--- src/rtl/sram_port_arbiter.sv ---
// Single-port SRAM arbiter between the AXI slave read and write engines: locked bursts,
// round-robin at burst boundaries. Define SRAM_ARB_WRITE_PRIORITY_EN to let write win every tie.
module sram_port_arbiter #(
  parameter int ADDR_W = 14,
  parameter int DATA_W = 32,
  parameter int STRB_W = DATA_W / 8
) (
  input  logic              clk,
  input  logic              rst,
  input  logic              rd_req,
  input  logic [ADDR_W-1:0] rd_addr,
  input  logic              rd_last,
  output logic              rd_gnt,
  output logic              rd_rvalid,
  output logic [DATA_W-1:0] rd_rdata,
  input  logic              wr_req,
  input  logic [ADDR_W-1:0] wr_addr,
  input  logic [DATA_W-1:0] wr_data,
  input  logic [STRB_W-1:0] wr_strb,
  input  logic              wr_last,
  output logic              wr_gnt,
  output logic [ADDR_W-1:0] sram_a,
  output logic [DATA_W-1:0] sram_di,
  output logic [STRB_W-1:0] sram_web,
  output logic              sram_cs,
  output logic              sram_oe,
  input  logic [DATA_W-1:0] sram_do
);

  typedef enum logic [1:0] {
    IDLE    = 2'd0,
    RD_LOCK = 2'd1,
    WR_LOCK = 2'd2
  } state_t;

  state_t            state_q, state_d;
  logic              rd_gnt_s, wr_gnt_s;
  logic              rd_acc_s, wr_acc_s;
  logic              tie_to_rd_s;
  logic              rd_rvalid_q;
  logic [ADDR_W-1:0] sram_a_q, sram_a_d;
  logic [DATA_W-1:0] sram_di_q, sram_di_d;

`ifdef SRAM_ARB_WRITE_PRIORITY_EN
  assign tie_to_rd_s = 1'b0;
`else
  // prio_last_q = 1 means the last burst started was a write.
  logic prio_last_q, prio_last_d;

  assign tie_to_rd_s = prio_last_q;

  // Remember which side started the most recent burst.
  always_comb begin
    prio_last_d = prio_last_q;
    if ((state_q == IDLE) && rd_acc_s) begin
      prio_last_d = 1'b0;
    end else if ((state_q == IDLE) && wr_acc_s) begin
      prio_last_d = 1'b1;
    end else begin
      prio_last_d = prio_last_q;
    end
  end

  // Round-robin pointer register; after reset the first tie goes to read.
  always_ff @(posedge clk or posedge rst) begin
    if (rst) begin
      prio_last_q <= 1'b1;
    end else begin
      prio_last_q <= prio_last_d;
    end
  end
`endif

  assign rd_acc_s = rd_gnt_s & rd_req;
  assign wr_acc_s = wr_gnt_s & wr_req;

  // Grant selection and burst-lock next state; reset forces grants low in the same cycle.
  always_comb begin
    rd_gnt_s = 1'b0;
    wr_gnt_s = 1'b0;
    state_d  = state_q;
    if (rst) begin
      state_d = IDLE;
    end else begin
      case (state_q)
        IDLE: begin
          if (rd_req && wr_req) begin
            rd_gnt_s = tie_to_rd_s;
            wr_gnt_s = ~tie_to_rd_s;
          end else begin
            rd_gnt_s = rd_req;
            wr_gnt_s = wr_req;
          end
        end
        RD_LOCK: rd_gnt_s = rd_req;
        WR_LOCK: wr_gnt_s = wr_req;
        default: state_d = IDLE;
      endcase

      case (state_q)
        IDLE: begin
          if (rd_gnt_s && rd_req && !rd_last) begin
            state_d = RD_LOCK;
          end else if (wr_gnt_s && wr_req && !wr_last) begin
            state_d = WR_LOCK;
          end else begin
            state_d = IDLE;
          end
        end
        RD_LOCK: begin
          if (rd_gnt_s && rd_req && rd_last) begin
            state_d = IDLE;
          end else begin
            state_d = RD_LOCK;
          end
        end
        WR_LOCK: begin
          if (wr_gnt_s && wr_req && wr_last) begin
            state_d = IDLE;
          end else begin
            state_d = WR_LOCK;
          end
        end
        default: state_d = IDLE;
      endcase
    end
  end

  // SRAM pin drive; address and write data hold their last driven value when idle.
  always_comb begin
    sram_cs   = rd_acc_s | wr_acc_s;
    sram_a_d  = sram_a_q;
    sram_di_d = sram_di_q;
    sram_web  = {STRB_W{1'b1}};
    if (rd_acc_s) begin
      sram_a_d = rd_addr;
    end else if (wr_acc_s) begin
      sram_a_d  = wr_addr;
      sram_di_d = wr_data;
      sram_web  = ~wr_strb;
    end else begin
      sram_a_d = sram_a_q;
    end
  end

  // State, pin-hold and read-valid registers.
  always_ff @(posedge clk or posedge rst) begin
    if (rst) begin
      state_q     <= IDLE;
      sram_a_q    <= {ADDR_W{1'b0}};
      sram_di_q   <= {DATA_W{1'b0}};
      rd_rvalid_q <= 1'b0;
    end else begin
      state_q     <= state_d;
      sram_a_q    <= sram_a_d;
      sram_di_q   <= sram_di_d;
      rd_rvalid_q <= rd_acc_s;
    end
  end

  assign rd_gnt    = rd_gnt_s;
  assign wr_gnt    = wr_gnt_s;
  assign sram_a    = sram_a_d;
  assign sram_di   = sram_di_d;
  assign rd_rvalid = rd_rvalid_q;
  assign sram_oe   = rd_rvalid_q;
  assign rd_rdata  = rd_rvalid_q ? sram_do : {DATA_W{1'b0}};

endmodule

--- config.mk ---
export PLATFORM = ihp-sg13g2
export DESIGN_NAME = sram_port_arbiter
export DESIGN_NICKNAME = d
export VERILOG_FILES = /design/src/rtl/sram_port_arbiter.sv
export SDC_FILE = /design/constraint.sdc
export NUM_CORES = 1
export LEC_CHECK = 0
export BUFFER_PORTS_ARGS = -buffer_cell sg13g2_buf_2
export CAP_MARGIN = 30
export CORE_AREA = 24 24 132 135
export DETAILED_ROUTE_END_ITERATION = 8
export DIE_AREA = 0 0 156 159
export GPL_TIMING_DRIVEN = 1
export PLACE_DENSITY = 0.77
export SYNTH_ARGS = -nofsm -noshare
export SYNTH_HDL_FRONTEND = slang
export SYNTH_SLANG_ARGS = --single-unit
--- constraint.sdc ---
create_clock -name clk -period 2.6 [get_ports clk]
set_input_delay 0.52 -clock clk [delete_from_list [all_inputs] [get_ports clk]]
set_output_delay 0.52 -clock clk [all_outputs]
set_load 0.01 [all_outputs]
==> impl_metrics.env, run 1 <==
export IMPL_grt_pass1_vias=2468
export IMPL_rsz0062_at_grt="false"
export IMPL_rr_startpoint="state_q[0]"
export IMPL_yosys_area_share_simple_pct=14.57
export IMPL_diodes=0
export IMPL_grt_overflow_total=0
export IMPL_dp_hpwl_um=11790
export IMPL_yosysUniqueCellTypes=23
export IMPL_multiInputGateArea_mm2=0.001675
export IMPL_yosysWarnings=1
export IMPL_fanout_violations=0
export IMPL_top_layer="Metal4"
export IMPL_seqCellArea_mm2=0.002449
export IMPL_holdPathEnd="state_q[0]"
export IMPL_leakage_nw=357.0
export IMPL_die_h_um=159
export IMPL_portBuffers=188
export IMPL_cts_buffers_inserted=9
export IMPL_ant_nets=0
export IMPL_synthTopCellsByArea="dfrbpq_1, mux2_1, and2_1"
export IMPL_wl_per_cell_um=30.14
export IMPL_worstPathCellList="buf_2 > nor2_2 > nand2_2 > nor2_1 > buf_2 > buf_1 > mux2_1 > buf_2"
export IMPL_r2r_end="sram_di_q[18]"
export IMPL_cp_max_fo=8
export IMPL_avgSynthCellArea_um2=19.42
export IMPL_instances_no_fill=447
export IMPL_yosys_area_share_xor_xnor_pct=0
export IMPL_tritoncts="built"
export IMPL_routed_wl_um=13470
export IMPL_start_kind="primary input"
export IMPL_fillCellCount=651
export IMPL_vias=2333
export IMPL_worstSetupPathType="in2out"
export IMPL_initialDrtViolationCount=114
export IMPL_fp_dieW_um=156
export IMPL_setup_tns_ns=0
export IMPL_syn_num_nets=329
export IMPL_critPathMaxStageDelay_ns=0.22
export IMPL_syn_cell_area_mm2=0.004409
export IMPL_setup_viol=0
export IMPL_cts_repair_resized=0
export IMPL_postCtsSetupBuffers=0
export IMPL_crit_slowest_cell="buf_1"
export IMPL_holdBufCountCts=0
export IMPL_grt_max_degree=9
export IMPL_relSlewSlack_pct=90.39
export IMPL_rows=28
export IMPL_grt_pass1_wl_um=19240
export IMPL_drv_cap=0
export IMPL_areaGrowthSynthToFinish_pct=43.70
export IMPL_synth_top_area_share_pct=55.56
export IMPL_synth_compound_area_share_pct=10.24
export IMPL_reg2reg_depth=6
export IMPL_min_period_ns=2.175
export IMPL_routed_wl_metal3_um=5973
export IMPL_finalClockSkew_ns=0.006166
export IMPL_clkTransAtPathRegs_ns=0.05
export IMPL_hp_class="reg2reg"
export IMPL_finalHoldViolCount=0
export IMPL_initial_utilization_pct=38.57
export IMPL_nWellTaps=0
export IMPL_io_pins=189
export IMPL_synthFlopType="dfrbpq_1"
export IMPL_core_area_mm2=0.01143
export IMPL_drive_gt1_share_pct=45.19
export IMPL_synth_seq_cells=50
export IMPL_firstDrtPassIters=4
export IMPL_synth_most_common_cell="dfrbpq_1"
export IMPL_outcome="completed"
export IMPL_holdPathStages=1
export IMPL_worstMarginPinSlew_ns=0.2410
export IMPL_drc_errors=0
export IMPL_cts_root_buf="buf_4"
export IMPL_peakVddDrop_v=0.002779
export IMPL_htree_levels=3
export IMPL_endpoint_kind="output pin"
export IMPL_hold_start="state_q[1]"
export IMPL_maxSlewViolCount=0
export IMPL_synthTopCellsByCount="dfrbpq_1, and2_1, mux2_1"
export IMPL_power_density_mw_per_mm2=346.7
export IMPL_synth_top_cell_by_area="dfrbpq_1"
export IMPL_max_freq_mhz=459.8
export IMPL_synth_comb_area_leader="simple AND/OR/NAND/NOR gates"
export IMPL_dieArea_mm2=0.02480
export IMPL_muxShareOfSynthArea_pct=13.17
export IMPL_cts_path_max_buffers=2
export IMPL_routabilityCongestion=0.6263
export IMPL_grt_usage_pct=7.180
export IMPL_r2r_slack_ns=1.26
export IMPL_ys_seq_area_share_pct=55.56
export IMPL_dr_wl_metal4_um=96
export IMPL_insertion_delay_ns=0.23
export IMPL_crit_required_ns=2.08
export IMPL_min_period_over_period_pct=83.64
export IMPL_cp_arrival_ns=1.65
export IMPL_syn_inst=227
export IMPL_antenna_found_initial=0
export IMPL_wl_metal2_um=7403
export IMPL_numPlacedInstances=432
export IMPL_routed_via_density=5.219
export IMPL_critPathMostFrequentCell="buf_2"
export IMPL_cts_sinks=50
export IMPL_nets=545
-- metrics by stage --
stage          power, mW  worst slack (ns)  hold slack (ns)  area, um2  util (%)
6_report           2.197            0.4253           0.2976       6336     55.43
5_1_grt            2.310            0.2803           0.3248       6336     55.43
4_1_cts            2.223            0.4023           0.2951       6336     55.43
3_5_place_dp       1.918            0.4052           0.2793       6173     54.00
3_3_place_gp       1.904            0.4861           0.2821       6173     54.00
2_1_floorplan      1.621           0.04710           0.2608       4409         -
-- state kept, by name, indices dropped and copies added, names as in the netlist --
| name | flops |
|---|---|
| prio_last_q | 1 |
| sram_a_q | 14 |
| rd_rvalid | 1 |
| state_q | 2 |
| sram_di_q | 32 |
-- worst max-delay path, delay by kind of cell --
kind / cells / cell delay [ns]
buffers and inverters: 4 / 0.55
muxes: 1 / 0.22
and+or+nand+nor: 3 / 0.36
-- final cells by class --
class | instances | share of cell area (%)
clock buffer | 9 | 2.062
inverter | 16 | 1.375
sequential | 50 | 38.66
clock inverter | 6 | 0.5155
multi-input combinational | 143 | 26.43
timing repair buffer | 223 | 30.96
-- metal layers --
metal / GRT usage [%] / vias to the layer above
Metal1: - / 1248
Metal2: 18.20 / 1058
Metal3: 11.19 / 27
Metal4: 0 / 0
Metal5: 0 / -
-- worst max path at each step --
stage,startpoint,end,slack (ns),cells after the start
6_report,rst,sram_di[2],0.43,8
4_1_cts,rst,sram_di[21],0.40,8
3_3_place_gp,rst,sram_di[18],0.49,8
3_5_place_dp,rst,sram_di[21],0.41,8
2_1_floorplan,rst,sram_a[10],0.05,6
5_1_grt,rst,sram_di[21],0.28,8
-- cells by family (layout without fill, tap and decap cells) --
group / after synthesis / after routing
buffers and inverters: 34 / 254
multiplexers: 32 / 32
AND/OR/NAND/NOR: 64 / 64
AO/OA/AOI/OAI: 47 / 47
flip-flops: 50 / 50
-- cell usage in the layout, fill, tap and decap left out, drive strengths merged --
| cell | count |
|---|---|
| buf | 232 |
| dfrbpq | 50 |
| and2 | 33 |
| mux2 | 32 |
| inv | 22 |
| o21ai | 18 |
| a21oi | 15 |
| and3 | 14 |
| a22oi | 14 |
| nand2 | 5 |
| nor2b | 3 |
| nand3b | 2 |
| nand2b | 2 |
| nor2 | 2 |
| nand3 | 1 |
| nor4 | 1 |
| or2 | 1 |
-- report_power, final --
group / switching, mW / total (mW) / internal [mW]
clock: 0.169 / 0.304 / 0.135
sequential: 0.0395 / 1.33 / 1.29
combinational: 0.277 / 0.559 / 0.283
Note: power is estimated with default switching activity, not from simulation.
==> run 2, diff against run 1 <==
--- a/config.mk
+++ b/config.mk
@@ -7,9 +7,9 @@
 export LEC_CHECK = 0
 export BUFFER_PORTS_ARGS = -buffer_cell sg13g2_buf_2
 export CAP_MARGIN = 30
-export CORE_AREA = 24 24 132 135
+export CORE_AREA = 24 24 130 133
 export DETAILED_ROUTE_END_ITERATION = 8
-export DIE_AREA = 0 0 156 159
+export DIE_AREA = 0 0 154 157
 export GPL_TIMING_DRIVEN = 1
 export PLACE_DENSITY = 0.77
 export SYNTH_ARGS = -nofsm -noshare
==> constraint.sdc (replaced) <==
create_clock -name clk -period 2.2 [get_ports clk]
set_input_delay 0.44 -clock clk [delete_from_list [all_inputs] [get_ports clk]]
set_output_delay 0.44 -clock clk [all_outputs]
set_load 0.01 [all_outputs]
==> impl_metrics.env, run 2 (synthesis results as in run 1) <==
export IMPL_fanout_violations=0
export IMPL_peakVddDrop_v=0.004115
export IMPL_pwr_share_seq_pct=60.7
export IMPL_outcome="completed"
export IMPL_p_int_mw=2.023
export IMPL_cts_repair_resized=0
export IMPL_io_pins=189
export IMPL_initial_utilization_pct=39.45
export IMPL_r2r_end="sram_di_q[6]"
export IMPL_drive_gt1_share_pct=45.72
export IMPL_cp_max_fo=8
export IMPL_multiInputGateArea_mm2=0.001675
export IMPL_setup_tns_ns=0
export IMPL_seqCellArea_mm2=0.002449
export IMPL_vias=2335
export IMPL_grt_pass1_vias=2443
export IMPL_routed_via_density=5.259
export IMPL_worstSetupPathType="in2out"
export IMPL_mostFrequentLayoutCells="buf_2, dfrbpq_1, and2_1, mux2_1, buf_1"
export IMPL_fillCellCount=637
export IMPL_start_kind="primary input"
export IMPL_worst_slack_ns=0.2584
export IMPL_clkTransAtPathRegs_ns=0.05
export IMPL_drv_cap=0
export IMPL_cp_endpoint="sram_a[5]"
export IMPL_final_area_mm2=0.006330
export IMPL_areaGrowthSynthToFinish_pct=43.58
export IMPL_maxSlewViolCount=0
export IMPL_nets=542
export IMPL_drc_errors=0
export IMPL_cts_sinks=50
export IMPL_worstSetupStartpoint="rd_req"
export IMPL_combPwrFrac_pct=25.5
export IMPL_finalClockSkew_ns=0.005074
export IMPL_setup_viol=0
export IMPL_reg2reg_depth=6
export IMPL_power_density_mw_per_mm2=410.9
export IMPL_cts_path_max_buffers=2
export IMPL_r2r_slack_ns=0.95
export IMPL_ant_nets=0
export IMPL_worstMarginPinSlew_ns=0.2299
export IMPL_wl_per_cell_um=30.15
export IMPL_p_sw_share_pct=22.20
export IMPL_reg_top3="sram_di_q x32, sram_a_q x14, state_q x2"
export IMPL_largest_reg_flops=32
export IMPL_p_clk_share_pct=13.8
export IMPL_die_h_um=157
export IMPL_min_period_ns=1.942
export IMPL_antenna_found_initial=0
export IMPL_htree_levels=3
export IMPL_tritoncts="built"
export IMPL_endpoint_kind="output pin"
export IMPL_min_period_over_period_pct=88.26
export IMPL_relSlewSlack_pct=90.83
export IMPL_nWellTaps=0
export IMPL_hp_class="reg2reg"
export IMPL_leakage_nw=343.8
export IMPL_grt_overflow_total=0
export IMPL_holdBufCountCts=0
export IMPL_core_area_mm2=0.01118
export IMPL_dp_slack_ns=0.2601
export IMPL_postCtsSetupBuffers=0
export IMPL_crit_required_ns=1.76
export IMPL_max_freq_mhz=515.0
export IMPL_insertion_delay_ns=0.23
export IMPL_initialDrtViolationCount=132
export IMPL_grt_usage_pct=7.288
export IMPL_routabilityCongestion=0.6065
export IMPL_diodes=0
export IMPL_dieArea_mm2=0.02418
export IMPL_rows=28
export IMPL_cts_buffers_inserted=9
export IMPL_fp_dieW_um=154
export IMPL_largest_register="sram_di_q"
export IMPL_portBuffers=188
export IMPL_rsz0062_at_grt="false"
export IMPL_routed_wl_um=13390
export IMPL_cp_arrival_ns=1.50
export IMPL_dp_hpwl_um=11580
export IMPL_grt_max_degree=9
export IMPL_power_switching_mw=0.5773
export IMPL_cts_root_buf="buf_4"
export IMPL_layout_commonest_cell="buf_2"
export IMPL_rr_startpoint="state_q[0]"
export IMPL_finalHoldViolCount=0
export IMPL_firstDrtPassIters=4
export IMPL_place_area_mm2=0.006167
export IMPL_grt_pass1_wl_um=18960
run 2: changes by cell type in the layout (fill, tap and decap cells not counted), sizes merged:
| cell | change |
|---|---|
| buf | -3 |
run 2: area by class of cell:
type / count / share of cell area (%)
Sequential cell: 50 / 38.69
Timing Repair Buffer: 220 / 30.87
Multi-Input combinational cell: 143 / 26.45
Clock buffer: 9 / 2.064
Inverter: 16 / 1.404
Clock inverter: 6 / 0.5159
run 2: critical path, stage by stage:
cell and delay [ns]:
buf_2 0.06, nor2b_2 0.12, nand3_1 0.17, inv_1 0.19, buf_1 0.19, buf_1 0.14
a22oi_1 0.09, buf_2 0.10
run 2: metal layers:
layer   vias up  wire length [um]  track usage, %
Metal5        -                 0               0
Metal4        0               235               0
Metal3       32              5558           11.10
Metal2     1059              7590           19.06
Metal1     1244                 -               -
run 2: power by group through the flow:
stage,Sequential (mW),Combinational [mW],Clock (mW)
floorplan,1.58,0.338,0
global placement,1.59,0.660,0
detailed placement,1.60,0.669,0
CTS,1.58,0.676,0.373
global route,1.59,0.730,0.411
finish,1.58,0.664,0.359
run 2: worst min path at each step:
stage / startpoint / to / slack (ns) / cells after the start
after detailed placement: state_q[1] / state_q[0] / 0.29 / 1
after CTS: state_q[1] / state_q[0] / 0.30 / 1
after global placement: state_q[1] / state_q[0] / 0.28 / 1
after global routing: state_q[1] / state_q[0] / 0.32 / 1
after floorplan: state_q[1] / state_q[0] / 0.26 / 1
final: state_q[1] / state_q[0] / 0.30 / 1
run 2: stage by stage:
| stage | hold slack [ns] | std cells | util, % | total power, mW |
|---|---|---|---|---|
| 3_3_place_gp | 0.2817 | 429 | 55.18 | 2.248 |
| 2_1_floorplan | 0.2608 | 227 | - | 1.914 |
| 6_report | 0.3030 | 444 | 56.64 | 2.601 |
| 4_1_cts | 0.3037 | 444 | 56.64 | 2.628 |
| 5_1_grt | 0.3195 | 444 | 56.64 | 2.733 |
| 3_5_place_dp | 0.2878 | 429 | 55.18 | 2.267 |
